[src/rtl/vector_logic_gate_pkg.sv]
// Shared definitions for the vector logic unit: opcodes, FSM states, zero constants
// and the unary-opcode classifier.
package vector_logic_gate_pkg;

   localparam logic [2:0] OP_NOT_A = 3'd0;
   localparam logic [2:0] OP_NOT_B = 3'd1;
   localparam logic [2:0] OP_AND   = 3'd2;
   localparam logic [2:0] OP_OR    = 3'd3;
   localparam logic [2:0] OP_XOR   = 3'd4;
   localparam logic [2:0] OP_NAND  = 3'd5;
   localparam logic [2:0] OP_NOR   = 3'd6;
   localparam logic [2:0] OP_XNOR  = 3'd7;

   typedef enum logic [1:0] {
      ST_STARTER = 2'd0,
      ST_INPUT   = 2'd1,
      ST_ENDER   = 2'd2
   } state_t;

   // Sliced down to the instance widths, so widths up to 64 bits are supported.
   localparam logic [63:0] ZERO_DATA    = 64'd0;
   localparam logic [63:0] ZERO_CONTROL = 64'd0;

   function automatic logic is_unary(input logic [2:0] opcode);
      return (opcode == OP_NOT_A) || (opcode == OP_NOT_B);
   endfunction

endpackage

[src/rtl/vector_logic_gate_alu.sv]
// Combinational bitwise operator selected by a 3-bit opcode.
module logic_gate_alu
   import vector_logic_gate_pkg::*;
#(
   parameter int DATA_SIZE = 64
) (
   input  logic [2:0]           opcode_i,
   input  logic [DATA_SIZE-1:0] a_i,
   input  logic [DATA_SIZE-1:0] b_i,
   output logic [DATA_SIZE-1:0] result_o
);

   // Opcode decode into the selected bitwise function
   always_comb begin
      result_o = ZERO_DATA[DATA_SIZE-1:0];
      case (opcode_i)
         OP_NOT_A: result_o = ~a_i;
         OP_NOT_B: result_o = ~b_i;
         OP_AND:   result_o = a_i & b_i;
         OP_OR:    result_o = a_i | b_i;
         OP_XOR:   result_o = a_i ^ b_i;
         OP_NAND:  result_o = ~(a_i & b_i);
         OP_NOR:   result_o = ~(a_i | b_i);
         OP_XNOR:  result_o = ~(a_i ^ b_i);
         default:  result_o = ZERO_DATA[DATA_SIZE-1:0];
      endcase
   end

endmodule

[src/rtl/vector_logic_gate.sv]
// Element-wise vector logic unit: collects operand pairs on request, applies the
// latched opcode and streams one registered result per element, then pulses READY.
module vector_logic_gate
   import vector_logic_gate_pkg::*;
#(
   parameter int DATA_SIZE    = 64,
   parameter int CONTROL_SIZE = 64
) (
   input  logic                    CLK,
   input  logic                    RST,
   input  logic                    START,
   output logic                    READY,
   input  logic [2:0]              OPCODE,
   input  logic [CONTROL_SIZE-1:0] SIZE_IN,
   input  logic                    DATA_A_IN_ENABLE,
   input  logic                    DATA_B_IN_ENABLE,
   input  logic [DATA_SIZE-1:0]    DATA_A_IN,
   input  logic [DATA_SIZE-1:0]    DATA_B_IN,
   output logic                    DATA_ENABLE,
   output logic                    DATA_OUT_ENABLE,
   output logic [DATA_SIZE-1:0]    DATA_OUT
);

   localparam logic [CONTROL_SIZE-1:0] ONE_CONTROL = {{(CONTROL_SIZE-1){1'b0}}, 1'b1};

   state_t                  state_q;
   logic [2:0]              opcode_q;
   logic [CONTROL_SIZE-1:0] size_q;
   logic [CONTROL_SIZE-1:0] index_q;
   logic [DATA_SIZE-1:0]    a_q;
   logic [DATA_SIZE-1:0]    b_q;
   logic                    flag_a_q;
   logic                    flag_b_q;
   logic                    ready_q;
   logic                    data_enable_q;
   logic                    data_out_enable_q;
   logic [DATA_SIZE-1:0]    data_out_q;

   logic                    flag_a_d;
   logic                    flag_b_d;
   logic                    operands_done_d;
   logic [DATA_SIZE-1:0]    alu_result;

   logic_gate_alu #(
      .DATA_SIZE (DATA_SIZE)
   ) u_alu (
      .opcode_i (opcode_q),
      .a_i      (a_q),
      .b_i      (b_q),
      .result_o (alu_result)
   );

   // Operand completion, counting a capture happening on this very edge
   always_comb begin
      flag_a_d        = flag_a_q | DATA_A_IN_ENABLE;
      flag_b_d        = flag_b_q | DATA_B_IN_ENABLE;
      operands_done_d = 1'b0;
      if (is_unary(opcode_q)) begin
         operands_done_d = (opcode_q == OP_NOT_A) ? flag_a_d : flag_b_d;
      end else begin
         operands_done_d = flag_a_d & flag_b_d;
      end
   end

   // Control FSM with registered handshake and data outputs
   always_ff @(posedge CLK or posedge RST) begin
      if (RST) begin
         state_q           <= ST_STARTER;
         opcode_q          <= 3'd0;
         size_q            <= ZERO_CONTROL[CONTROL_SIZE-1:0];
         index_q           <= ZERO_CONTROL[CONTROL_SIZE-1:0];
         a_q               <= ZERO_DATA[DATA_SIZE-1:0];
         b_q               <= ZERO_DATA[DATA_SIZE-1:0];
         flag_a_q          <= 1'b0;
         flag_b_q          <= 1'b0;
         ready_q           <= 1'b0;
         data_enable_q     <= 1'b0;
         data_out_enable_q <= 1'b0;
         data_out_q        <= ZERO_DATA[DATA_SIZE-1:0];
      end else begin
         ready_q           <= 1'b0;
         data_enable_q     <= 1'b0;
         data_out_enable_q <= 1'b0;
         case (state_q)
            ST_STARTER: begin
               if (START) begin
                  opcode_q <= OPCODE;
                  size_q   <= SIZE_IN;
                  index_q  <= ZERO_CONTROL[CONTROL_SIZE-1:0];
                  flag_a_q <= 1'b0;
                  flag_b_q <= 1'b0;
                  if (SIZE_IN == ZERO_CONTROL[CONTROL_SIZE-1:0]) begin
                     ready_q <= 1'b1;
                  end else begin
                     data_enable_q <= 1'b1;
                     state_q       <= ST_INPUT;
                  end
               end
            end
            ST_INPUT: begin
               if (DATA_A_IN_ENABLE) begin
                  a_q      <= DATA_A_IN;
                  flag_a_q <= 1'b1;
               end
               if (DATA_B_IN_ENABLE) begin
                  b_q      <= DATA_B_IN;
                  flag_b_q <= 1'b1;
               end
               if (operands_done_d) begin
                  state_q <= ST_ENDER;
               end
            end
            ST_ENDER: begin
               data_out_q        <= alu_result;
               data_out_enable_q <= 1'b1;
               flag_a_q          <= 1'b0;
               flag_b_q          <= 1'b0;
               if (index_q == size_q - ONE_CONTROL) begin
                  ready_q <= 1'b1;
                  state_q <= ST_STARTER;
               end else begin
                  index_q       <= index_q + ONE_CONTROL;
                  data_enable_q <= 1'b1;
                  state_q       <= ST_INPUT;
               end
            end
            default: begin
               state_q <= ST_STARTER;
            end
         endcase
      end
   end

   assign READY           = ready_q;
   assign DATA_ENABLE     = data_enable_q;
   assign DATA_OUT_ENABLE = data_out_enable_q;
   assign DATA_OUT        = data_out_q;

endmodule

[config.mk]
export PLATFORM = asap7
export DESIGN_NAME = vector_logic_gate
export DESIGN_NICKNAME = d
export VERILOG_FILES = /design/src/rtl/vector_logic_gate_pkg.sv /design/src/rtl/vector_logic_gate_alu.sv /design/src/rtl/vector_logic_gate.sv
export SDC_FILE = /design/constraint.sdc
export NUM_CORES = 1
export LEC_CHECK = 0
export BUFFER_PORTS_ARGS = -buffer_cell BUFx2_ASAP7_75t_R
export CAP_MARGIN = 20
export CORE_ASPECT_RATIO = 1.25
export CORE_MARGIN = 2
export CORE_UTILIZATION = 50
export CORNER = TC
export CTS_CLUSTER_SIZE = 16
export DETAILED_ROUTE_END_ITERATION = 10
export PLACE_DENSITY = 0.71
export SYNTH_ARGS = -nofsm -noshare
export SYNTH_HDL_FRONTEND = slang
export SYNTH_SLANG_ARGS = --single-unit
[constraint.sdc]
# times in ps, capacitances in fF
create_clock -name CLK -period 1380 [get_ports CLK]
set_clock_uncertainty 5 [all_clocks]
set_input_delay 69 -clock CLK [delete_from_list [all_inputs] [get_ports CLK]]
set_output_delay 69 -clock CLK [all_outputs]
set_load 10 [all_outputs]
==> results of run 1 <==
## through the flow
step | cells | utilization, %
finish | 3375 | 58.40
global placement | 3135 | 54.57
global route | 3375 | 58.40
floorplan | 2879 | -
CTS | 3370 | 58.10
detailed placement | 3135 | 54.57
## state kept, by name, summed over array words and instances (netlist names)
name             flops
DATA_ENABLE          1
DATA_OUT            64
DATA_OUT_ENABLE      1
READY                1
a_q                 64
b_q                 64
flag_a_q             1
flag_b_q             1
index_q             64
opcode_q             3
size_q              64
state_q              2
## report_power, final
part	total, uW	switching (uW)	internal [uW]
Sequential	584	162	422
Combinational	1040	529	514
Clock	219	102	117
Total	1850	793	1050
## final cells by class
| class | instances | area, um^2 |
|---|---|---|
| Clock buffer | 25 | 7.582 |
| Inverter | 221 | 9.769 |
| Tap cell | 210 | 6.124 |
| Sequential cell | 330 | 125.1 |
| Fill cell | 3399 | 270.0 |
| Timing Repair Buffer | 500 | 38.91 |
| Clock inverter | 1 | 0.1021 |
| Tie cell | 330 | 14.43 |
| Multi-Input combinational cell | 1758 | 177.1 |
## how the worst min path moves through the flow
stage                         endpoint  cells past startpoint  slack [ps]                    start
6_report        size_q[56]$_DFFE_PP0P_                      3           6                      RST
5_1_grt            b_q[43]$_DFFE_PP0P_                      3           1            DATA_B_IN[43]
4_1_cts            b_q[38]$_DFFE_PP0P_                      3        0.01            DATA_B_IN[38]
3_5_place_dp      flag_b_q$_DFFE_PP0P_                      1          56     flag_b_q$_DFFE_PP0P_
3_3_place_gp      flag_b_q$_DFFE_PP0P_                      1          54     flag_b_q$_DFFE_PP0P_
2_1_floorplan  index_q[46]$_DFFE_PP0P_                      1          53  index_q[46]$_DFFE_PP0P_
## per-layer routing
| metal | vias up | track usage [%] | wire length, um |
|---|---|---|---|
| M1 | 9740 | - | - |
| M2 | 15000 | 25.09 | 2991 |
| M3 | 1973 | 25.25 | 4595 |
| M4 | 237 | 2.640 | 976 |
| M5 | 0 | 2.535 | 295 |
| M6 | 0 | 0 | 0 |
| M7 | - | 0 | 0 |
## kinds of logic after synthesis
logic type | Yosys count | synth area share, %
buffers and inverters | 461 | 8.291
adder cells (fa/ha/maj) | 1 | 0.03982
flip-flops | 330 | 37.96
AO/OA/AOI/OAI | 816 | 25.39
other | 1 | 0.01327
AND/OR/NAND/NOR | 852 | 23.97
XOR/XNOR | 89 | 4.331
## worst register-to-register path, stage by stage, from the launching register on
cell	delay, ps
DFFASRHQNx1	77
AND3x1	81
AND4x1	53
AND4x1	57
XNOR2x2	32
AND5x1	42
AND4x1	34
AND5x1	65
AO21x1	118
AND2x2	69
AO221x2	44
## cells in the mapped netlist, drive strengths merged (2+ instances only)
| library cell | n |
|---|---|
| AOI21 | 17 |
| AOI22 | 4 |
| AO21 | 353 |
| AO31 | 2 |
| AND5 | 38 |
| INV | 221 |
| AND3 | 115 |
| OA22 | 3 |
| OA211 | 136 |
| NAND2 | 354 |
| NOR3 | 4 |
| OA21 | 214 |
| AO32 | 30 |
| XNOR2 | 52 |
| OR4 | 31 |
| AO221 | 22 |
| OAI21 | 15 |
| OR5 | 19 |
| DFFASRHQN | 330 |
| AND2 | 34 |
| XOR2 | 37 |
| NAND3 | 4 |
| OAI22 | 13 |
| OR2 | 27 |
| OR3 | 47 |
| BUF | 240 |
| AOI211 | 4 |
| AND4 | 81 |
| NOR2 | 98 |
==> flow_summary.ini, run 1 <==
[critical_path]
worstPathCellList = AND3x1 > AND4x1 > AND4x1 > XNOR2x2 > AND5x1 > AND4x1 > AND5x1 > AO21x1 > AND2x2 > AO221x2
crit_family = simple AND/OR/NAND/NOR gates
cp.required_ps = 1449
r2r_slack_ps = 681
cp-startpoint = size_q[5]$_DFFE_PP0P_
critPathCaptureType = flip-flop
rr_startpoint = size_q[5]$_DFFE_PP0P_
crit_arrival_ps = 767
worst_path_max_delay_cell = AO21x1
cp_common_cell = AND4x1
critPathMaxFanout = 27
start_kind = flip-flop
criticalPathCategory = flip-flop to flip-flop
ff2ff_path_depth = 10
cp.depth = 10
crit_buf_inv = 0
crit_path_end = index_q[7]$_DFFE_PP0P_
r2r-end = index_q[7]$_DFFE_PP0P_
max_stage_delay_ps = 116

[yosys]
yosysTopAreaCell = DFFASRHQNx1
ys_ff_latch = 330
synth_cells = 2550
synth-seq-area-share_pct = 37.96
yosys_warnings = 1
ys_types = 39
netlist_area_um2 = 329.5
avgSynthCellArea_um2 = 0.1292
synthTopCellsByArea = DFFASRHQNx1, AO21x1, NAND2x1, OA21x2, BUFx2
yosysTopAreaCellShare_pct = 37.96
async_flop_share_pct = 100.0
synth_top_flop_cell = DFFASRHQNx1

[cts]
cts_tree = done
cts_max_level = 1
clkLatencyLatePin_ps = 98
cts_resized = 0
cts_sinks = 330
ctsRootBufferMaster = BUFx8
cts_made_buffers = 24
cts_buffer_depth = 3
path_clk_slew_ps = 15
cts_setup_buffers = 0
ctsHoldBuffers = 209

[floorplanning]
num_rows = 105
start_util_pct = 50.77
fp.dieW_um = 26.96
fp.dieArea_um2 = 881.7
coreArea_um2 = 649.1
die_h_um = 32.70
io_pins = 267

[pwr]
ir_drop_uv = 1931
powerDensity_mw_per_mm2 = 4869
power_leakage_uw = 0.2663
power_uw = 1846

[flow_run]
cap_violations = 0

[timing]
final-setup-viol-count = 0
period_needed_ps = 698.7
whs_ps = 5.535
tightest_slew_ps = 270.3
rsz0062_at_grt = no
timing.slew.headroom_pct = 15.52
tns_ps = 0
fin_ws_ps = 681.3
finalHoldViolCount = 0
drv_slew = 0
fin_crit_sh_pct = 50.63
clock.fmax_mhz = 1431

[route]
routedWlPerCell_um = 2.625
first_pass_iters = 4
vias_per_cell = 7.985
drc = 0
vias = 26950
drt-initial-drc-count = 811
routed_wl_mm = 8.859
ant_nets = 0

[global_routing]
grtUsageTotal_pct = 11.48
grt_pass1_vias = 23960
grt-ovfl-total = 0
grt_max_degree = 176
grt_pass1_wl_mm = 13.28

[placed_design]
io_buffers = 266
pre_cts_slack_ps = 699.3
gp_congestion = 0.6191
place_hpwl_mm = 5.931
dpl_cell_area_um2 = 354.2

[worst_hold_path]
hp-class = input pin to async pin

[cells_and_area]
syn2layout_area_growth_pct = 15.04
final_cell_mix = BUFx2, NAND2x1, AO21x1
fin_area_um2 = 379.1
layout_commonest_cell = BUFx2
nets = 3365
antenna_cells = 0
drive_above_1_share_pct = 33.08

[status]
outcome = finished, final reports clean
(Power assumes the default switching activity.)
==> run 2: changes to the inputs <==
Clock period 1380 ps to 690 ps, I/O delays scaled along.
==> run 2 against run 1 <==
  * Cell area increased by 8.2%
  * Combinational power increased by 120%
  * Via count increased by 7.9%
  * Non-clock buffer count is 434 higher
  * Clock power grew 99%
  * Flip-flop and latch count stayed put
  * Count of clock-buffer cells in the layout stayed put
  * Die area unchanged
  * Critical endpoint is now index_q[61]$_DFFE_PP0P_
  * Largest cell class unchanged
==> flow_summary.ini, run 2 (synthesis gave the netlist of run 1 again) <==
[critical_path]
criticalPathCategory = flip-flop to flip-flop
critPathMaxFanout = 19
critPathCaptureType = flip-flop
cp.required_ps = 752
crit_arrival_ps = 712
start_kind = flip-flop

[timing]
final-setup-viol-count = 0
finalHoldViolCount = 0
fin_crit_sh_pct = 94.15
fin_ws_ps = 40.39
clock.fmax_mhz = 1539
rsz0062_at_grt = no
timing.slew.headroom_pct = 13.62
drv_slew = 0
tns_ps = 0
tightest_slew_ps = 276.4
period_needed_ps = 649.6
whs_ps = 3.583

[placed_design]
place_hpwl_mm = 6.014
pre_cts_slack_ps = 65.22
gp_congestion = 0.5830
io_buffers = 266

[cts]
cts_made_buffers = 24
clkLatencyLatePin_ps = 99
cts_tree = done
cts_max_level = 1
cts_sinks = 330
path_clk_slew_ps = 17
cts_setup_buffers = 0
ctsRootBufferMaster = BUFx8
cts_buffer_depth = 3

[route]
ant_nets = 0
drc = 0
routed_wl_mm = 9.229
drt-initial-drc-count = 903
vias_per_cell = 7.629
routedWlPerCell_um = 2.422
vias = 29070
first_pass_iters = 4

[worst_hold_path]
hp-class = input pin to flip-flop

[cells_and_area]
fillers = 3273
drive_above_1_share_pct = 41.17
nets = 3799
layout_commonest_cell = BUFx2
syn2layout_area_growth_pct = 24.48
final_cell_mix = BUFx2, NAND2x1, AO21x1
seqCellArea_um2 = 125.1
antenna_cells = 0
multi_input_comb_area_um2 = 177.1

[floorplanning]
fp.dieArea_um2 = 881.7
die_h_um = 32.70
coreArea_um2 = 649.1
start_util_pct = 50.77
io_pins = 267
num_rows = 105
fp.dieW_um = 26.96

[global_routing]
grt_pass1_vias = 26740
grtUsageTotal_pct = 12.05
grt-ovfl-total = 0
grt_pass1_wl_mm = 14.13
grt_max_degree = 147

[pwr]
power_leakage_uw = 0.2962
power_uw = 3921
powerDensity_mw_per_mm2 = 9558
ir_drop_uv = 3817

[status]
outcome = finished, final reports clean

[flow_run]
cap_violations = 0
==> run 2: final cells by class <==
| class | count | share of cell area [%] |
|---|---|---|
| multi-input cells | 1758 | 43.17 |
| clock inverters | 2 | 0.1137 |
| clock buffers | 25 | 1.788 |
| repair buffers | 934 | 17.03 |
| tie cells | 330 | 3.519 |
| flip-flops and latches | 330 | 30.49 |
| inverters | 221 | 2.396 |
| well taps | 210 | 1.493 |
==> run 2: layer usage <==
layer  track usage (%)  up-vias  routed length, um
M2               25.52    15850               2955
M3               27.00     2335               4823
M1                   -    10610                  -
M6                   0        0                  0
M7                   0        -                  0
M5               3.057        0                372
M4               2.610      274               1077
==> run 2: worst paths after layout <==
kind | start | to | slack (ps) | cells past startpoint
max reg2reg | size_q[5]$_DFFE_PP0P_ | index_q[61]$_DFFE_PP0P_ | 40 | 11
min reg2reg | flag_a_q$_DFFE_PP0P_ | flag_a_q$_DFFE_PP0P_ | 56 | 1
max | size_q[5]$_DFFE_PP0P_ | index_q[61]$_DFFE_PP0P_ | 40 | 11
min in group asynchronous | RST | size_q[57]$_DFFE_PP0P_ | 18 | 6
max in group asynchronous | RST | index_q[20]$_DFFE_PP0P_ | 399 | 8
min | DATA_A_IN[54] | a_q[54]$_DFFE_PP0P_ | 4 | 5
==> run 2: critical path, cell delays in order (launching register included) <==
cell and delay (ps):
DFFASRHQNx1 77, AND3x1 83, AND4x1 47, AND4x1 56, XNOR2x2 32, AND5x1 41
AND4x1 33, AND5x1 65, AO21x1 61, BUFx6f 39, NAND2x2 35, OAI22x1 25
==> run 2: report_power, final <==
group | total (uW) | switching [uW] | internal, uW
Combinational | 2320 | 1130 | 1190
Clock | 436 | 209 | 227
Sequential | 1170 | 321 | 844
==> run 2: metrics by stage <==
step	instances	area [um^2]	util, %
2_1_floorplan	2879	343.9	-
3_3_place_gp	3144	355.5	54.76
3_5_place_dp	3144	355.5	54.76
4_1_cts	3806	409.6	63.10
5_1_grt	3810	410.2	63.20
6_report	3810	410.2	63.20
==> run 2: what timing repair did <==
action,in CTS,in global routing
hold buffers,635,3
resized for setup,0,0
hold endpoints to repair,351,3
==> run 3: changes to the inputs <==
Settings changed: PLACE_DENSITY 0.71 to unset, PLACE_DENSITY_LB_ADDON set to 0.1.
==> run 3 against run 2 <==
  * Worst hold slack got worse by 0.58 ps
  * Cell area about the same
  * First-iteration DRC count decreased by 12%
  * Via count decreased by 0.51%
  * Global-route usage increased by 0.15 points
  * Power decreased by 0.14%
  * Routed wire length increased by 1.2%
  * Critical path depth unchanged
  * Sequential power about the same
  * Sequential share of layout area about the same
  * Largest cell class unchanged
  * Largest power group unchanged
==> flow_summary.ini, run 3 (synthesis gave the netlist of run 1 again) <==
[cells_and_area]
nets = 3806
syn2layout_area_growth_pct = 24.48
antenna_cells = 0
layout_commonest_cell = BUFx2
utilization_pct = 63.20
drive_above_1_share_pct = 41.28
final_cell_mix = BUFx2, NAND2x1, AO21x1

[critical_path]
r2r_slack_ps = 43
critPathCaptureType = flip-flop
crit_path_end = index_q[62]$_DFFE_PP0P_
worstPathCellList = AND3x1 > AND4x1 > AND4x1 > XNOR2x2 > AND5x1 > AND4x1 > AND5x1 > NAND2x1 > BUFx6f > AND5x1 > AO221x2
ff2ff_path_depth = 11
r2r-end = index_q[62]$_DFFE_PP0P_
cp-startpoint = size_q[4]$_DFFE_PP0P_
max_stage_delay_ps = 83
critPathMaxFanout = 26
start_kind = flip-flop
criticalPathCategory = flip-flop to flip-flop
worst_path_max_delay_cell = AND3x1
rr_startpoint = size_q[4]$_DFFE_PP0P_
cp.required_ps = 772
crit_arrival_ps = 729

[timing]
drv_slew = 0
finalHoldViolCount = 0
whs_ps = 3.001
tightest_slew_ps = 281.6
final-setup-viol-count = 0
tns_ps = 0
clock.fmax_mhz = 1547
rsz0062_at_grt = no
timing.slew.headroom_pct = 12.01
fin_ws_ps = 43.40
fin_crit_sh_pct = 93.71
period_needed_ps = 646.6

[floorplanning]
die_h_um = 32.70
coreArea_um2 = 649.1
io_pins = 267
fp.dieArea_um2 = 881.7
num_rows = 105
start_util_pct = 50.77
fp.dieW_um = 26.96

[global_routing]
grt_pass1_wl_mm = 14.21
grt-ovfl-total = 0
grt_pass1_vias = 26630
grtUsageTotal_pct = 12.20
grt_max_degree = 106

[cts]
cts_made_buffers = 24
cts_tree = done
cts_sinks = 330
clkLatencyLatePin_ps = 101
cts_buffer_depth = 3
path_clk_slew_ps = 18
ctsRootBufferMaster = BUFx8
cts_max_level = 1

[placed_design]
io_buffers = 266
place_hpwl_mm = 6.127
pre_cts_slack_ps = 63.09
gp_congestion = 0.5844

[route]
routedWlPerCell_um = 2.446
ant_nets = 0
drc = 0
vias = 28920
routed_wl_mm = 9.336
vias_per_cell = 7.576
drt-initial-drc-count = 797
first_pass_iters = 4

[status]
outcome = finished, final reports clean

[pwr]
powerDensity_mw_per_mm2 = 9545
ir_drop_uv = 4860
power_leakage_uw = 0.2957

[flow_run]
cap_violations = 0

[worst_hold_path]
hp-class = input pin to flip-flop
## run 3: cell count changes in the layout (fill, tap and decap cells not counted)
cell / delta
BUFx3: +7
BUFx2: +3
BUFx24: -1
BUFx10: -2
## run 3: cell type report
| class | count | area [um^2] |
|---|---|---|
| fill | 3485 | 238.9 |
| multi-input combinational | 1758 | 177.1 |
| sequential | 330 | 125.1 |
| timing repair buffer | 941 | 69.85 |
| tie | 330 | 14.43 |
| inverter | 221 | 9.827 |
| clock buffer | 25 | 7.334 |
| tap | 210 | 6.124 |
| clock inverter | 2 | 0.4666 |
## run 3: worst min-delay path by stage
| stage | cells after the start | to | startpoint |
|---|---|---|---|
| after floorplan | 1 | size_q[59]$_DFFE_PP0P_ | SIZE_IN[59] |
| after global placement | 1 | flag_b_q$_DFFE_PP0P_ | flag_b_q$_DFFE_PP0P_ |
| after detailed placement | 1 | flag_b_q$_DFFE_PP0P_ | flag_b_q$_DFFE_PP0P_ |
| after CTS | 5 | b_q[20]$_DFFE_PP0P_ | DATA_B_IN[20] |
| after global routing | 5 | b_q[47]$_DFFE_PP0P_ | DATA_B_IN[47] |
| final | 5 | b_q[47]$_DFFE_PP0P_ | DATA_B_IN[47] |
## run 3: metrics by stage
| stage | power [uW] | std cells | area (um^2) |
|---|---|---|---|
| finish | 3915 | 3817 | 410.2 |
| global route | 4042 | 3817 | 410.2 |
| CTS | 3890 | 3812 | 409.8 |
| detailed placement | 3212 | 3149 | 355.7 |
| global placement | 3183 | 3149 | 355.7 |
| floorplan | 3005 | 2879 | 343.9 |
## run 3: metal layers
metal  global-route usage, %  routed length (um)  vias up
M7                         0                   0        -
M6                         0                   0        0
M5                     2.575                 310        2
M4                     2.805                1024      254
M3                     27.62                4923     2100
M2                     25.80                3078    15940
M1                         -                   -    10620
## run 3: timing repair
action                    in CTS  in global routing
hold endpoints to repair     307                  5
gates resized for setup        0                  0
hold buffers                 636                  5
setup buffers                  0                  0
## run 3: power breakdown
| part | total [uW] | internal [uW] | switching [uW] |
|---|---|---|---|
| clock | 436 | 227 | 209 |
| sequential | 1170 | 844 | 323 |
| combinational | 2310 | 1190 | 1120 |
## run 3: worst max-delay path: cells and delay by family (launching register included)
| family | cells | cell delay [ps] |
|---|---|---|
| flops | 1 | 79 |
| xor+xnor | 1 | 33 |
| simple gates | 8 | 421 |
| buf+inv | 1 | 48 |
| compound gates | 1 | 35 |
